**config.mk**
```make
export PLATFORM = asap7
export DESIGN_NAME = clint_trap_ctrl_flat
export DESIGN_NICKNAME = d
export VERILOG_FILES = /design/src/rtl/clint_trap_ctrl_pkg.sv /design/src/rtl/clint_trap_ctrl_if.sv /design/src/rtl/clint_trap_ctrl_irq_sync.sv /design/src/rtl/clint_trap_ctrl.sv /design/src/flat_wrapper.sv
export SDC_FILE = /design/constraint.sdc
export NUM_CORES = 1
export LEC_CHECK = 0
export BUFFER_PORTS_ARGS = -buffer_cell BUFx2_ASAP7_75t_R
export CORE_ASPECT_RATIO = 1.4
export CORE_MARGIN = 1.2
export CORE_UTILIZATION = 45
export CORNER = TC
export DETAILED_ROUTE_END_ITERATION = 8
export PLACE_DENSITY = 0.7
export REMOVE_ABC_BUFFERS = 1
export SLEW_MARGIN = 20
export SYNTH_ARGS = -nofsm -noshare
export SYNTH_HDL_FRONTEND = slang
export SYNTH_SLANG_ARGS = --single-unit
```
**constraint.sdc**
```tcl
# times in ps, capacitances in fF
create_clock -name clk -period 710 [get_ports clk]
set_clock_uncertainty 15 [all_clocks]
set_input_delay 71 -clock clk [delete_from_list [all_inputs] [get_ports clk]]
set_output_delay 71 -clock clk [all_outputs]
set_load 3 [all_outputs]
```
**src/rtl/clint_trap_ctrl_pkg.sv**
```systemverilog
// Shared CSR definitions for the trap sequencer: CSR addresses, cause codes,
// mstatus bit positions, FSM encoding and the mstatus/target update helpers.
package clint_trap_ctrl_pkg;

  localparam logic [11:0] CSR_MSTATUS  = 12'h300;
  localparam logic [11:0] CSR_MIE      = 12'h304;
  localparam logic [11:0] CSR_MTVEC    = 12'h305;
  localparam logic [11:0] CSR_MSCRATCH = 12'h340;
  localparam logic [11:0] CSR_MEPC     = 12'h341;
  localparam logic [11:0] CSR_MCAUSE   = 12'h342;

  localparam logic [31:0] CAUSE_ECALL     = 32'd11;
  localparam logic [31:0] CAUSE_EBREAK    = 32'd3;
  localparam logic [31:0] CAUSE_IRQ_EXT   = {1'b1, 31'd11};
  localparam logic [31:0] CAUSE_IRQ_TIMER = {1'b1, 31'd7};

  localparam int MSTATUS_MIE    = 3;
  localparam int MSTATUS_MPIE   = 7;
  localparam int MSTATUS_MPP_LO = 11;
  localparam int MSTATUS_MPP_HI = 12;

  typedef enum logic [2:0] {
    S_IDLE    = 3'd0,
    S_T_EPC   = 3'd1,
    S_T_CAUSE = 3'd2,
    S_T_STAT  = 3'd3,
    S_R_STAT  = 3'd4,
    S_JUMP    = 3'd5
  } state_t;

  // mstatus on trap entry: stash MIE in MPIE, disable, enter M-mode
  function automatic logic [31:0] trap_mstatus(input logic [31:0] ms);
    logic [31:0] r;
    r = ms;
    r[MSTATUS_MPIE] = ms[MSTATUS_MIE];
    r[MSTATUS_MIE]  = 1'b0;
    r[MSTATUS_MPP_HI:MSTATUS_MPP_LO] = 2'b11;
    return r;
  endfunction

  // mstatus on mret: restore MIE from MPIE, re-arm MPIE
  function automatic logic [31:0] mret_mstatus(input logic [31:0] ms);
    logic [31:0] r;
    r = ms;
    r[MSTATUS_MIE]  = ms[MSTATUS_MPIE];
    r[MSTATUS_MPIE] = 1'b1;
    r[MSTATUS_MPP_HI:MSTATUS_MPP_LO] = 2'b11;
    return r;
  endfunction

  // Trap vector: direct base, or base + 4*code for interrupts in vectored mode
  function automatic logic [31:0] trap_target(input logic [31:0] mtvec,
                                              input logic [31:0] cause,
                                              input bit          vec_en);
    logic [31:0] base;
    base = {mtvec[31:2], 2'b00};
    if (vec_en && (mtvec[1:0] == 2'b01) && cause[31])
      return base + {cause[29:0], 2'b00};
    return base;
  endfunction

endpackage

```
**src/rtl/clint_trap_ctrl_if.sv**
```systemverilog
// CSR-file side of the trap sequencer: the shared write port plus the live
// CSR values the sequencer reads back.
interface clint_trap_ctrl_if;
  logic        we_clint;
  logic [11:0] wa_clint;
  logic [31:0] wd_clint;
  logic        csr_we_ex;
  logic [31:0] clint_csr_mstatus;
  logic [31:0] clint_csr_mepc;
  logic [31:0] clint_csr_mtvec;
  logic        interrupt_enable;

  modport master (
    output we_clint, wa_clint, wd_clint,
    input  csr_we_ex, clint_csr_mstatus, clint_csr_mepc, clint_csr_mtvec, interrupt_enable
  );

  modport slave (
    input  we_clint, wa_clint, wd_clint,
    output csr_we_ex, clint_csr_mstatus, clint_csr_mepc, clint_csr_mtvec, interrupt_enable
  );
endinterface

```
**src/rtl/clint_trap_ctrl_irq_sync.sv**
```systemverilog
// Reset-to-0 multi-flop synchronizer for one asynchronous IRQ level.
module clint_trap_ctrl_irq_sync #(
  parameter int STAGES = 2
) (
  input  logic clk,
  input  logic rst_n,
  input  logic i_async,
  output logic o_sync
);
  logic [STAGES-1:0] r_sync;

  // shift the raw level through STAGES flops
  always_ff @(posedge clk or negedge rst_n) begin
    if (!rst_n) r_sync <= '0;
    else        r_sync <= {r_sync[STAGES-2:0], i_async};
  end

  assign o_sync = r_sync[STAGES-1];
endmodule

```
**src/rtl/clint_trap_ctrl.sv**
```systemverilog
// Trap/interrupt sequencer: accepts ecall/ebreak/mret and timer/external IRQs
// in IDLE, writes mepc/mcause/mstatus one per cycle through the shared CSR
// port (yielding to EX), then redirects fetch. Front end is stalled while busy.
module clint_trap_ctrl
  import clint_trap_ctrl_pkg::*;
#(
  parameter bit VECTORED_EN     = 1'b1,
  parameter int IRQ_SYNC_STAGES = 2
) (
  input  logic                     clk,
  input  logic                     rst_n,
  input  logic                     i_id_valid,
  input  logic [31:0]              i_id_pc,
  input  logic                     i_id_ecall,
  input  logic                     i_id_ebreak,
  input  logic                     i_id_mret,
  input  logic                     i_irq_timer,
  input  logic                     i_irq_ext,
  clint_trap_ctrl_if.master        csr,
  output logic                     o_clint_stall,
  output logic                     o_clint_flush,
  output logic                     o_pc_redirect,
  output logic [31:0]              o_redirect_pc
);

  // index 1 = external, index 0 = timer
  logic [1:0]  w_irq_raw;
  logic [1:0]  w_irq_s;

  state_t      r_state;
  logic [31:0] r_epc;
  logic [31:0] r_cause;
  logic [31:0] r_target;
  logic        r_is_mret;

  logic        w_accept;
  logic        w_is_mret;
  logic [31:0] w_cause;

  assign w_irq_raw = {i_irq_ext, i_irq_timer};

  for (genvar g = 0; g < 2; g++) begin : g_sync
    clint_trap_ctrl_irq_sync #(.STAGES(IRQ_SYNC_STAGES)) u_sync (
      .clk     (clk),
      .rst_n   (rst_n),
      .i_async (w_irq_raw[g]),
      .o_sync  (w_irq_s[g])
    );
  end

  // IDLE-only event arbitration: mret > ecall > ebreak > ext > timer
  always_comb begin
    w_accept  = 1'b0;
    w_is_mret = 1'b0;
    w_cause   = '0;
    if (r_state == S_IDLE && i_id_valid) begin
      if (i_id_mret) begin
        w_accept  = 1'b1;
        w_is_mret = 1'b1;
      end else if (i_id_ecall) begin
        w_accept = 1'b1;
        w_cause  = CAUSE_ECALL;
      end else if (i_id_ebreak) begin
        w_accept = 1'b1;
        w_cause  = CAUSE_EBREAK;
      end else if (csr.interrupt_enable && w_irq_s[1]) begin
        w_accept = 1'b1;
        w_cause  = CAUSE_IRQ_EXT;
      end else if (csr.interrupt_enable && w_irq_s[0]) begin
        w_accept = 1'b1;
        w_cause  = CAUSE_IRQ_TIMER;
      end
    end
  end

  // sequencer FSM; CSR-write states advance only when EX leaves the port free
  always_ff @(posedge clk or negedge rst_n) begin
    if (!rst_n) begin
      r_state   <= S_IDLE;
      r_epc     <= '0;
      r_cause   <= '0;
      r_target  <= '0;
      r_is_mret <= 1'b0;
    end else begin
      case (r_state)
        S_IDLE: if (w_accept) begin
          r_epc     <= i_id_pc;
          r_cause   <= w_cause;
          r_target  <= trap_target(csr.clint_csr_mtvec, w_cause, VECTORED_EN);
          r_is_mret <= w_is_mret;
          r_state   <= w_is_mret ? S_R_STAT : S_T_EPC;
        end
        S_T_EPC:   if (!csr.csr_we_ex) r_state <= S_T_CAUSE;
        S_T_CAUSE: if (!csr.csr_we_ex) r_state <= S_T_STAT;
        S_T_STAT:  if (!csr.csr_we_ex) r_state <= S_JUMP;
        S_R_STAT:  if (!csr.csr_we_ex) r_state <= S_JUMP;
        S_JUMP:    r_state <= S_IDLE;
        default:   r_state <= S_IDLE;
      endcase
    end
  end

  // outputs decode from state; mstatus images use the live value so EX
  // updates made before our write are not lost
  always_comb begin
    csr.we_clint  = 1'b0;
    csr.wa_clint  = '0;
    csr.wd_clint  = '0;
    o_pc_redirect = 1'b0;
    o_redirect_pc = '0;
    case (r_state)
      S_T_EPC: begin
        csr.we_clint = 1'b1;
        csr.wa_clint = CSR_MEPC;
        csr.wd_clint = r_epc;
      end
      S_T_CAUSE: begin
        csr.we_clint = 1'b1;
        csr.wa_clint = CSR_MCAUSE;
        csr.wd_clint = r_cause;
      end
      S_T_STAT: begin
        csr.we_clint = 1'b1;
        csr.wa_clint = CSR_MSTATUS;
        csr.wd_clint = trap_mstatus(csr.clint_csr_mstatus);
      end
      S_R_STAT: begin
        csr.we_clint = 1'b1;
        csr.wa_clint = CSR_MSTATUS;
        csr.wd_clint = mret_mstatus(csr.clint_csr_mstatus);
      end
      S_JUMP: begin
        o_pc_redirect = 1'b1;
        o_redirect_pc = r_is_mret ? csr.clint_csr_mepc : r_target;
      end
      default: ;
    endcase
  end

  assign o_clint_stall = (r_state != S_IDLE);
  assign o_clint_flush = w_accept;

endmodule

```
**src/flat_wrapper.sv**
```systemverilog
// flat-port wrapper written by rule: the top's interface ports become plain ports
module clint_trap_ctrl_flat import clint_trap_ctrl_pkg::*;
#(
  parameter bit VECTORED_EN     = 1'b1,
  parameter int IRQ_SYNC_STAGES = 2
)
  (clk, rst_n, i_id_valid, i_id_pc, i_id_ecall, i_id_ebreak, i_id_mret, i_irq_timer, i_irq_ext, o_clint_stall, o_clint_flush, o_pc_redirect, o_redirect_pc, csr_we_clint, csr_wa_clint, csr_wd_clint, csr_csr_we_ex, csr_clint_csr_mstatus, csr_clint_csr_mepc, csr_clint_csr_mtvec, csr_interrupt_enable);
  clint_trap_ctrl_if csr_i ();
  input  logic clk;
  input  logic rst_n;
  input  logic i_id_valid;
  input  logic [31:0] i_id_pc;
  input  logic i_id_ecall;
  input  logic i_id_ebreak;
  input  logic i_id_mret;
  input  logic i_irq_timer;
  input  logic i_irq_ext;
  output logic o_clint_stall;
  output logic o_clint_flush;
  output logic o_pc_redirect;
  output logic [31:0] o_redirect_pc;
  output wire logic [$bits(csr_i.we_clint)-1:0] csr_we_clint;
  output wire logic [$bits(csr_i.wa_clint)-1:0] csr_wa_clint;
  output wire logic [$bits(csr_i.wd_clint)-1:0] csr_wd_clint;
  input wire logic [$bits(csr_i.csr_we_ex)-1:0] csr_csr_we_ex;
  input wire logic [$bits(csr_i.clint_csr_mstatus)-1:0] csr_clint_csr_mstatus;
  input wire logic [$bits(csr_i.clint_csr_mepc)-1:0] csr_clint_csr_mepc;
  input wire logic [$bits(csr_i.clint_csr_mtvec)-1:0] csr_clint_csr_mtvec;
  input wire logic [$bits(csr_i.interrupt_enable)-1:0] csr_interrupt_enable;
  assign csr_we_clint = csr_i.we_clint;
  assign csr_wa_clint = csr_i.wa_clint;
  assign csr_wd_clint = csr_i.wd_clint;
  assign csr_i.csr_we_ex = csr_csr_we_ex;
  assign csr_i.clint_csr_mstatus = csr_clint_csr_mstatus;
  assign csr_i.clint_csr_mepc = csr_clint_csr_mepc;
  assign csr_i.clint_csr_mtvec = csr_clint_csr_mtvec;
  assign csr_i.interrupt_enable = csr_interrupt_enable;
  clint_trap_ctrl #(.VECTORED_EN(VECTORED_EN), .IRQ_SYNC_STAGES(IRQ_SYNC_STAGES)) u_core (.clk(clk), .rst_n(rst_n), .i_id_valid(i_id_valid), .i_id_pc(i_id_pc), .i_id_ecall(i_id_ecall), .i_id_ebreak(i_id_ebreak), .i_id_mret(i_id_mret), .i_irq_timer(i_irq_timer), .i_irq_ext(i_irq_ext), .csr(csr_i), .o_clint_stall(o_clint_stall), .o_clint_flush(o_clint_flush), .o_pc_redirect(o_pc_redirect), .o_redirect_pc(o_redirect_pc));
endmodule
```
# ---- Word level (Yosys, flattened, before mapping)
# Cells that the tools add are included.
dict set report word_totals {
  reg_bits 104
  out_inout_bits 80
  word_cells 59
}
dict set report op_classes {
  addsub 1
  eq_ne 10
  muxes 31
  reduce_logical 10
}
# op n
set op_table {}
lappend op_table {{$mux W32} 10}
lappend op_table {{$pmux W32 S4} 1}
lappend op_table {{$add A32 B32 Y32} 1}
lappend op_table {{$pmux W10 S3} 1}
lappend op_table {{$mux W3} 5}
lappend op_table {{$mux W1} 13}
lappend op_table {{$pmux W3 S4} 1}
lappend op_table {{$ne A2 B2 Y1 const B} 4}
lappend op_table {{$eq A3 B2 Y1 const B} 2}
lappend op_table {{$eq A3 B3 Y1 const B} 2}
lappend op_table {{$logic_and A1 B1 Y1} 4}
lappend op_table {{$reduce_and A4 Y1} 1}
lappend op_table {{$reduce_or A4 Y1} 1}
lappend op_table {{$eq A3 B1 Y1 const B} 1}
lappend op_table {{$logic_not A3 Y1} 1}
lappend op_table {{$reduce_bool A3 Y1} 1}
lappend op_table {{$eq A2 B1 Y1 const B} 1}
lappend op_table {{$reduce_and A2 Y1} 1}
lappend op_table {{$reduce_or A2 Y1} 1}

# ---- Depth between registers and ports, before layout
# Gate-level depths: netlist of the first run.
dict set report logic_depth {
  ltp_word 12
  ltp_mapped 9
}

# ---- Hierarchy
# From an unflattened synthesis of the first run, not the netlist that was laid out.
dict set report unflattened {
  cells_unflattened 626
  area_unflattened_um2 81.444
}
# module instances cells_each area_each_um2 seq_area_each_um2
set modules_own_cells {}
lappend modules_own_cells {clint_trap_ctrl 1 616 79.548 26.536}
lappend modules_own_cells {clint_trap_ctrl_irq_sync 2 5 0.948 0.758}

# ---- Worst setup path before layout of the first run
# No wires, ideal clock.
dict set report synth_path {
  kind {reg2reg}
  startpoint {reg u_core.r_state[1]}
  endpoint {reg u_core.r_target[5]}
  setup_time_ps 18.8
  t_arrival_ps 331.0
  t_required_ps 676.2
  setup_slack_ps 345.1
  stages_incl_launch_ff 10
  period_less_slack_ps 364.9
  path_cell_list {DFFASRHQNx1 AND4x1 BUFx6f AND3x4 AND4x1 FAx1 OR3x1 AND3x1 XNOR2x2 OA21x2}
}
# element line
set synth_lines {}
lappend synth_lines {{start, declared} clint_trap_ctrl.sv:30} ;# state_t r_state;
lappend synth_lines {{start signal, assigned} clint_trap_ctrl.sv:91} ;# r_state <= w_is_mret ? S_R_STAT : S_T_EPC;
lappend synth_lines {{$logic_not A3 Y1} clint_trap_ctrl.sv:56} ;# if (r_state == S_IDLE && i_id_valid) begin
lappend synth_lines {{$logic_and A1 B1 Y1} clint_trap_ctrl.sv:56}
lappend synth_lines {{$mux W32} clint_trap_ctrl.sv:56}
lappend synth_lines {{named net u_core.w_cause[2]} clint_trap_ctrl.sv:38} ;# logic [31:0] w_cause;
lappend synth_lines {{$add A32 B32 Y32} clint_trap_ctrl_pkg.sv:58} ;# return base + {cause[29:0], 2'b00};
lappend synth_lines {{$mux W32} clint_trap_ctrl_pkg.sv:57} ;# if (vec_en && (mtvec[1:0] == 2'b01) && cause[31])
lappend synth_lines {{$mux W32} clint_trap_ctrl_pkg.sv:59} ;# return base;
lappend synth_lines {{end signal, assigned} clint_trap_ctrl.sv:89} ;# r_target <= trap_target(csr.clint_csr_mtvec, w_cause, VECTORED_EN);
lappend synth_lines {{end, declared} clint_trap_ctrl.sv:33} ;# logic [31:0] r_target;
# The timed path passes the listed nets, and every way through them passes these cells. The select of a mux whose other input is x is not followed.
# A chain may end at the register's enable or synchronous reset.

# ---- Final worst setup path of the first run
dict set report layout_path {
  startpoint {reg u_core.r_state[0]}
  endpoint {out o_redirect_pc[25]}
}
dict set report layout_via {
  elab_chain_len 2
}
# element line
set layout_lines {}
lappend layout_lines {{$eq A3 B3 Y1} clint_trap_ctrl.sv:111} ;# case (r_state)
lappend layout_lines {{$mux W32} clint_trap_ctrl.sv:111}
lappend layout_lines {{end, declared} flat_wrapper.sv:21} ;# output logic [31:0] o_redirect_pc;
# No other way between the ends.

==> results of run 1 <==
-- stage by stage --
stage	TNS (ps)	cells	hold WS (ps)	utilization (%)	setup slack, ps
final	0	979	6.47	58.4	188
after global routing	0	979	1.94	58.4	166
after CTS	0	977	4.90	58.0	188
after detailed placement	0	959	34.2	56.8	227
after global placement	0	959	32.7	56.8	233
after floorplan	-9912	633	31.6	-	-196
-- power by group through the flow --
stage	Combinational [mW]	Sequential, mW	Clock [mW]
floorplan	0.316	0.233	0
CTS	0.404	0.236	0.0845
finish	0.402	0.236	0.0834
detailed placement	0.402	0.240	0
global placement	0.396	0.239	0
global route	0.425	0.240	0.0888
-- sequential cells by signal (all words and copies together), names as in the netlist --
signal,flops
u_core.r_target,30
u_core.r_epc,32
u_core.r_is_mret,1
u_core.g_sync.u_sync.r_sync,4
u_core.r_cause,4
u_core.r_state,3
-- cells in the final DEF, fill, tap and decap left out, types with 2 or more instances in the layout --
cell	instances
AND2x2	81
AND3x1	25
AND4x1	25
AND5x1	9
AO21x1	64
AO22x1	34
AO32x1	3
AOI211x1	14
AOI21x1	6
AOI221x1	8
BUFx16f	2
BUFx2	210
BUFx3	3
BUFx4	9
DFFASRHQNx1	74
INVx1	60
INVx2	2
INVx4	2
NAND2x1	42
NOR2x1	24
OA211x2	7
OA21x2	5
OA31x2	5
OAI21x1	30
OAI22x1	3
OR2x2	8
OR3x1	10
TIEHIx1	74
TIELOx1	7
XNOR2x2	4
-- synth_stat cells (3+ instances only) --
master,count
AO32x1,3
OAI21x1,30
AOI221x1,8
DFFASRHQNx1,74
NAND2x1,42
NOR2x1,24
XNOR2x2,4
INVx1,62
OR2x2,8
BUFx6f,3
AOI21x1,6
BUFx2,47
OR3x1,10
AND4x1,25
AO21x1,64
AND2x2,81
OA31x2,5
AND3x1,25
OA21x2,5
OA211x2,7
AO22x1,34
AOI211x1,14
OAI22x1,3
AND5x1,9
-- logic make-up after synthesis --
group	count (synthesis)	share of synthesized area (%)
buffers and inverters	113	8.65
AOI/OAI and AO/OA	182	27.9
other	2	0.111
DFF	74	35.5
and+or+nand+nor	228	26.5
adders and majority gates	1	0.258
xor gates and xnor gates	5	1.01
-- per-layer routing --
| layer | vias to the layer above | GRT usage, % | wire length, µm |
|---|---|---|---|
| M5 | 0 | 5.91 | 207 |
| M6 | 0 | 0 | 0 |
| M2 | 3501 | 19.1 | 638 |
| M1 | 2519 | - | - |
| M7 | - | 0 | 0 |
| M3 | 405 | 19.5 | 972 |
| M4 | 179 | 2.84 | 154 |
-- layout make-up --
type / count / area share (%)
well taps: 114 / 3.32
clock inverters: 6 / 0.787
clock buffers: 10 / 1.12
flip-flops and latches: 74 / 28.1
tie cells: 81 / 3.54
inverters: 62 / 2.74
multi-input cells: 416 / 44.1
repair buffers: 216 / 16.4
-- worst reg2reg max path: stages (launching register included) --
cell         delay, ps
DFFASRHQNx1        105
AND4x1              77
AND3x4              45
AND5x2              43
OA31x2              87
NAND2x1             68
OA211x2             45
-- worst min path at each step --
| stage | startpoint | endpoint | slack [ps] | cells after the start |
|---|---|---|---|---|
| CTS | i_id_mret | u_core.r_cause[1] | 5 | 2 |
| detailed placement | u_core.g_sync[1].u_sync.r_sync[0] | u_core.g_sync[1].u_sync.r_sync[1] | 34 | 1 |
| floorplan | u_core.g_sync[0].u_sync.r_sync[0] | u_core.g_sync[0].u_sync.r_sync[1] | 32 | 1 |
| global placement | u_core.g_sync[0].u_sync.r_sync[0] | u_core.g_sync[0].u_sync.r_sync[1] | 33 | 1 |
| global route | i_irq_ext | u_core.g_sync[1].u_sync.r_sync[0] | 2 | 2 |
| finish | i_irq_timer | u_core.g_sync[0].u_sync.r_sync[0] | 6 | 2 |
==> flow_summary.yaml, run 1 <==
route:
  initialDrtViolationCount: 140
  dr_total_vias: 6604
  avgViaCountPerCell: 6.75
  postRouteAntennaNets: 0
  drt-pass1-iter-count: 2
  drt-total-wl_mm: 1.97
  drcViolationCount: 0
  wire_per_inst_um: 2.01
placement:
  gp_congestion: 0.553
  place_hpwl_mm: 1.50
  port_buffers: 208
  dpl_cell_area_um2: 97.3
cts:
  htreeDepth: 3
  cts_tree: "done"
  clockBufferDepth: 2
  clk_pin_slew_ps: 25
  root_buffer: "BUFx4"
  cts.sinks: 74
  clk_latency_ps: 65
  cts_made_buffers: 9
  postCtsSetupBuffers: 0
  ctsHoldBuffers: 2
  cts_resized: 0
timing:
  finalMaxSlewViolations: 0
  worstMarginPinSlew_ps: 228
  max_freq_ghz: 1.92
  hold_viol_final: 0
  rsz0062_at_grt: "false"
  layout_min_cycle_time_ps: 522
  period_share_pct: 73.5
  report.final.setup_viol: 0
  maxSlewHeadroom_pct: 28.6
global_route:
  grt_pass1_wl_mm: 3.08
  grt_max_degree: 98
  grt_pass1_vias: 6507
  overflow: 0
  grt_usage_pct: 9.62
worst_setup_path:
  critPathTopFamily: "flip-flops"
  crit_path_end: "o_redirect_pc[25]"
  r2r_cells: 6
  r2r_slack_ps: 221
  crit_arrival_ps: 436
  cp-start-kind: "flop"
  end_kind: "primary output"
  crit_chain: "INVx1 -> AND3x1 -> OA211x2 -> BUFx2"
  path_class: "reg -> out"
  crit_fanout: 33
  max_stage_delay_ps: 95
  cp.depth: 4
  startpoint: "u_core.r_state[0]"
  reg2reg_from: "u_core.r_state[1]"
  required_ps: 624
  worst_r2r_endpoint: "u_core.r_target[29]"
  crit_slowest_cell: "DFFASRHQNx1"
  crit_buf_inv: 2
die:
  initial_core_util_pct: 46.2
  core_um2: 171
  ios: 218
  die_w_um: 13.6
  rows: 57
  die_area_um2: 246
  fp.dieH_um: 18.1
synth:
  synth_top_area_share_pct: 35.5
  ys.flop_type: "DFFASRHQNx1"
  synthesis.area_um2: 79.0
  synth_cell_types: 36
  yosys-top-cells-area: "DFFASRHQNx1, AND2x2, AO21x1"
  synth_top_cell_by_area: "DFFASRHQNx1"
  async_flop_share_pct: 100
  ys_seq_area_share_pct: 35.5
  yosysWarnings: 1
  synthCells: 605
  avgSynthCellArea_um2: 0.131
  ys_ff_latch: 74
pwr:
  internal_power_mw: 0.420
  p_seq_share_pct: 32.7
  switching_share_pct: 41.8
  p_total_mw: 0.721
  irDropWorstVdd_v: 0.00378
  p_switching_mw: 0.302
  pwr-share-clk_pct: 11.6
  p_leak_nw: 71.4
  combPwrFrac_pct: 55.7
  powerDensity_nw_per_um2: 7220
finish:
  multiInputGateArea_um2: 44.1
  num_antenna_cells: 0
  fill_cells: 984
  syn_to_final_growth_pct: 26.5
  regArea_um2: 28.1
  final_area_um2: 100
  drive_gt1_share_pct: 40.3
  fin_nets: 999
run:
  maxCapViolations: 0
hold_path:
  hold_path_class: "in -> reg"
run_status:
  status: "complete, no violations"
Note: power is estimated with default switching activity, not from simulation.
==> inputs of run 2 (changes only) <==
- ABC_AREA: unset -> 1
- PLACE_DENSITY: 0.7 -> 0.71
- clock period: 710 -> 530 ps (I/O delays scaled with it)
==> run 2 against run 1 <==
Against the previous run: setup slack worse by 140 ps; die area down 3.9%; synthesized cell count down 2.1%; area after synthesis down 4.6%; utilization up 2.7 points; global-route usage about the same; total power increased by 40%; wire length shrank 4.8%; worst hold slack got worse by 3.1 ps; combinational power rose by 48%; clock-buffer cell count grew 1; largest power group unchanged.
==> flow_summary.yaml, run 2 <==
synth:
  synth_cell_types: 34
  yosysWarnings: 1
  async_flop_share_pct: 100
  synth_top_area_share_pct: 37.2
  yosys.cell_count.top_type: "AND2x2"
  synthesis.area_um2: 75.4
  ys_ff_latch: 74
  synth_top_cell_by_area: "DFFASRHQNx1"
  ys_seq_area_share_pct: 37.2
  yosys-top-cells-count: "AND2x2, AO21x1, INVx1, DFFASRHQNx1, NOR2x1"
  ys.flop_type: "DFFASRHQNx1"
  synthCells: 592
  yosys-top-cells-area: "DFFASRHQNx1, AND2x2, AO21x1"
  avgSynthCellArea_um2: 0.127
finish:
  max_flop_register: "u_core.r_epc"
  largest_reg_flops: 32
  top_regs: "u_core.r_epc x32, u_core.r_target x30"
  fin_nets: 1045
  final_cells: 1023
  mostFrequentLayoutCell: "BUFx2"
  layout_common_cells: "BUFx2, AND2x2, AO21x1"
  num_antenna_cells: 0
  syn_to_final_growth_pct: 33.1
  drive_gt1_share_pct: 44.5
die:
  core_um2: 164
  ios: 218
  initial_core_util_pct: 45.9
  fp.dieH_um: 17.7
  die_w_um: 13.3
  die_area_um2: 236
  rows: 56
placement:
  place_hpwl_mm: 1.47
  gp_congestion: 0.527
  place_inst: 956
  port_buffers: 208
timing:
  report.final.setup_viol: 0
  max_freq_ghz: 2.08
  fin_setup_tns_ps: 0
  layout_min_cycle_time_ps: 480
  period_share_pct: 90.5
  maxSlewHeadroom_pct: 28.3
  rsz0062_at_grt: "false"
  hold_viol_final: 0
  finalMaxSlewViolations: 0
  worstMarginPinSlew_ps: 229
global_route:
  grt_pass1_wl_mm: 3.02
  grt_max_degree: 56
  grt_pass1_vias: 6312
  grt_usage_pct: 9.57
  overflow: 0
worst_setup_path:
  crit_fanout: 32
  path_class: "reg -> out"
  crit_arrival_ps: 412
  end_kind: "primary output"
  cp-start-kind: "flop"
  required_ps: 462
  r2r_slack_ps: 92
cts:
  cts_made_buffers: 9
  htreeDepth: 3
  cts.sinks: 74
  clockBufferDepth: 2
  clk_latency_ps: 65
  root_buffer: "BUFx4"
  cts_resized: 0
  postCtsSetupBuffers: 0
  cts_tree: "done"
  clk_pin_slew_ps: 29
  ctsHoldBuffers: 49
route:
  dr_total_vias: 6319
  avgViaCountPerCell: 6.18
  m4_length_um: 161
  initialDrtViolationCount: 97
  wire_per_inst_um: 1.84
  postRouteAntennaNets: 0
  wl_m2_um: 654
  drt-pass1-iter-count: 2
  drt-total-wl_mm: 1.88
  wl_m3_um: 934
  drcViolationCount: 0
hold_path:
  hold_path_class: "in -> reg"
pwr:
  powerDensity_nw_per_um2: 10100
  irDropWorstVdd_v: 0.00502
  p_total_mw: 1.01
  p_leak_nw: 71.8
run_status:
  status: "complete, no violations"
run:
  maxCapViolations: 0
==> run 2: worst max-delay path, stage by stage, from the launching register on <==
cell,delay (ps)
DFFASRHQNx1,85
INVx1,43
AND3x1,38
NOR2x1,17
INVx1,86
AO32x1,46
BUFx2,26
==> run 2: path summary, 6_finish.rpt <==
path                                              startpoint                                 to  depth (start not counted)
min in group asynchronous                              rst_n  u_core.g_sync[1].u_sync.r_sync[0]                          1
max in group asynchronous                              rst_n                u_core.r_target[10]                          2
min                                                i_irq_ext  u_core.g_sync[1].u_sync.r_sync[0]                          3
max reg2reg                                u_core.r_state[2]                u_core.r_target[22]                          9
min reg2reg                u_core.g_sync[0].u_sync.r_sync[0]  u_core.g_sync[0].u_sync.r_sync[1]                          1
max                                        u_core.r_state[1]                   csr_wd_clint[24]                          6
==> run 2: power breakdown <==
| part | internal, mW | switching (mW) |
|---|---|---|
| registers | 0.265 | 0.0446 |
| clock network | 0.0452 | 0.0625 |
| logic | 0.282 | 0.314 |
| total | 0.592 | 0.421 |
==> run 2: per-stage QoR <==
step                util [%]  setup slack (ps)  hold WS, ps  instance area (µm²)
floorplan                  -              -275         16.8                 75.8
global placement        57.8               103         32.2                 94.9
detailed placement      57.8              96.6         32.2                 94.9
CTS                     61.0              53.2        0.276                  100
global route            61.1              32.6       0.0528                  100
finish                  61.1              50.2         3.41                  100
==> run 2: per-layer routing <==
layer / GRT usage [%] / share of wire [%]
M5: 4.24 / 6.8
M2: 19.7 / 35
M6: 0 / 0
M7: 0 / 0
M3: 19.9 / 50
M4: 2.74 / 8.6
==> run 2: final cells by class <==
class | instances | area, µm²
Clock buffer | 11 | 1.20
Fill cell | 940 | 63.8
Tap cell | 112 | 3.27
Tie cell | 81 | 3.54
Timing Repair Buffer | 266 | 19.6
Sequential cell | 74 | 28.1
Clock inverter | 5 | 0.452
Multi-Input combinational cell | 399 | 40.9
Inverter | 75 | 3.32
==> run 2: cells by family after synthesis <==
group	share of synthesized area (%)
DFF	37.2
buffers and inverters	8.41
and+or+nand+nor	29.1
other	0.116
AOI/OAI and AO/OA	21.1
xor gates and xnor gates	3.81
adders and majority gates	0.271
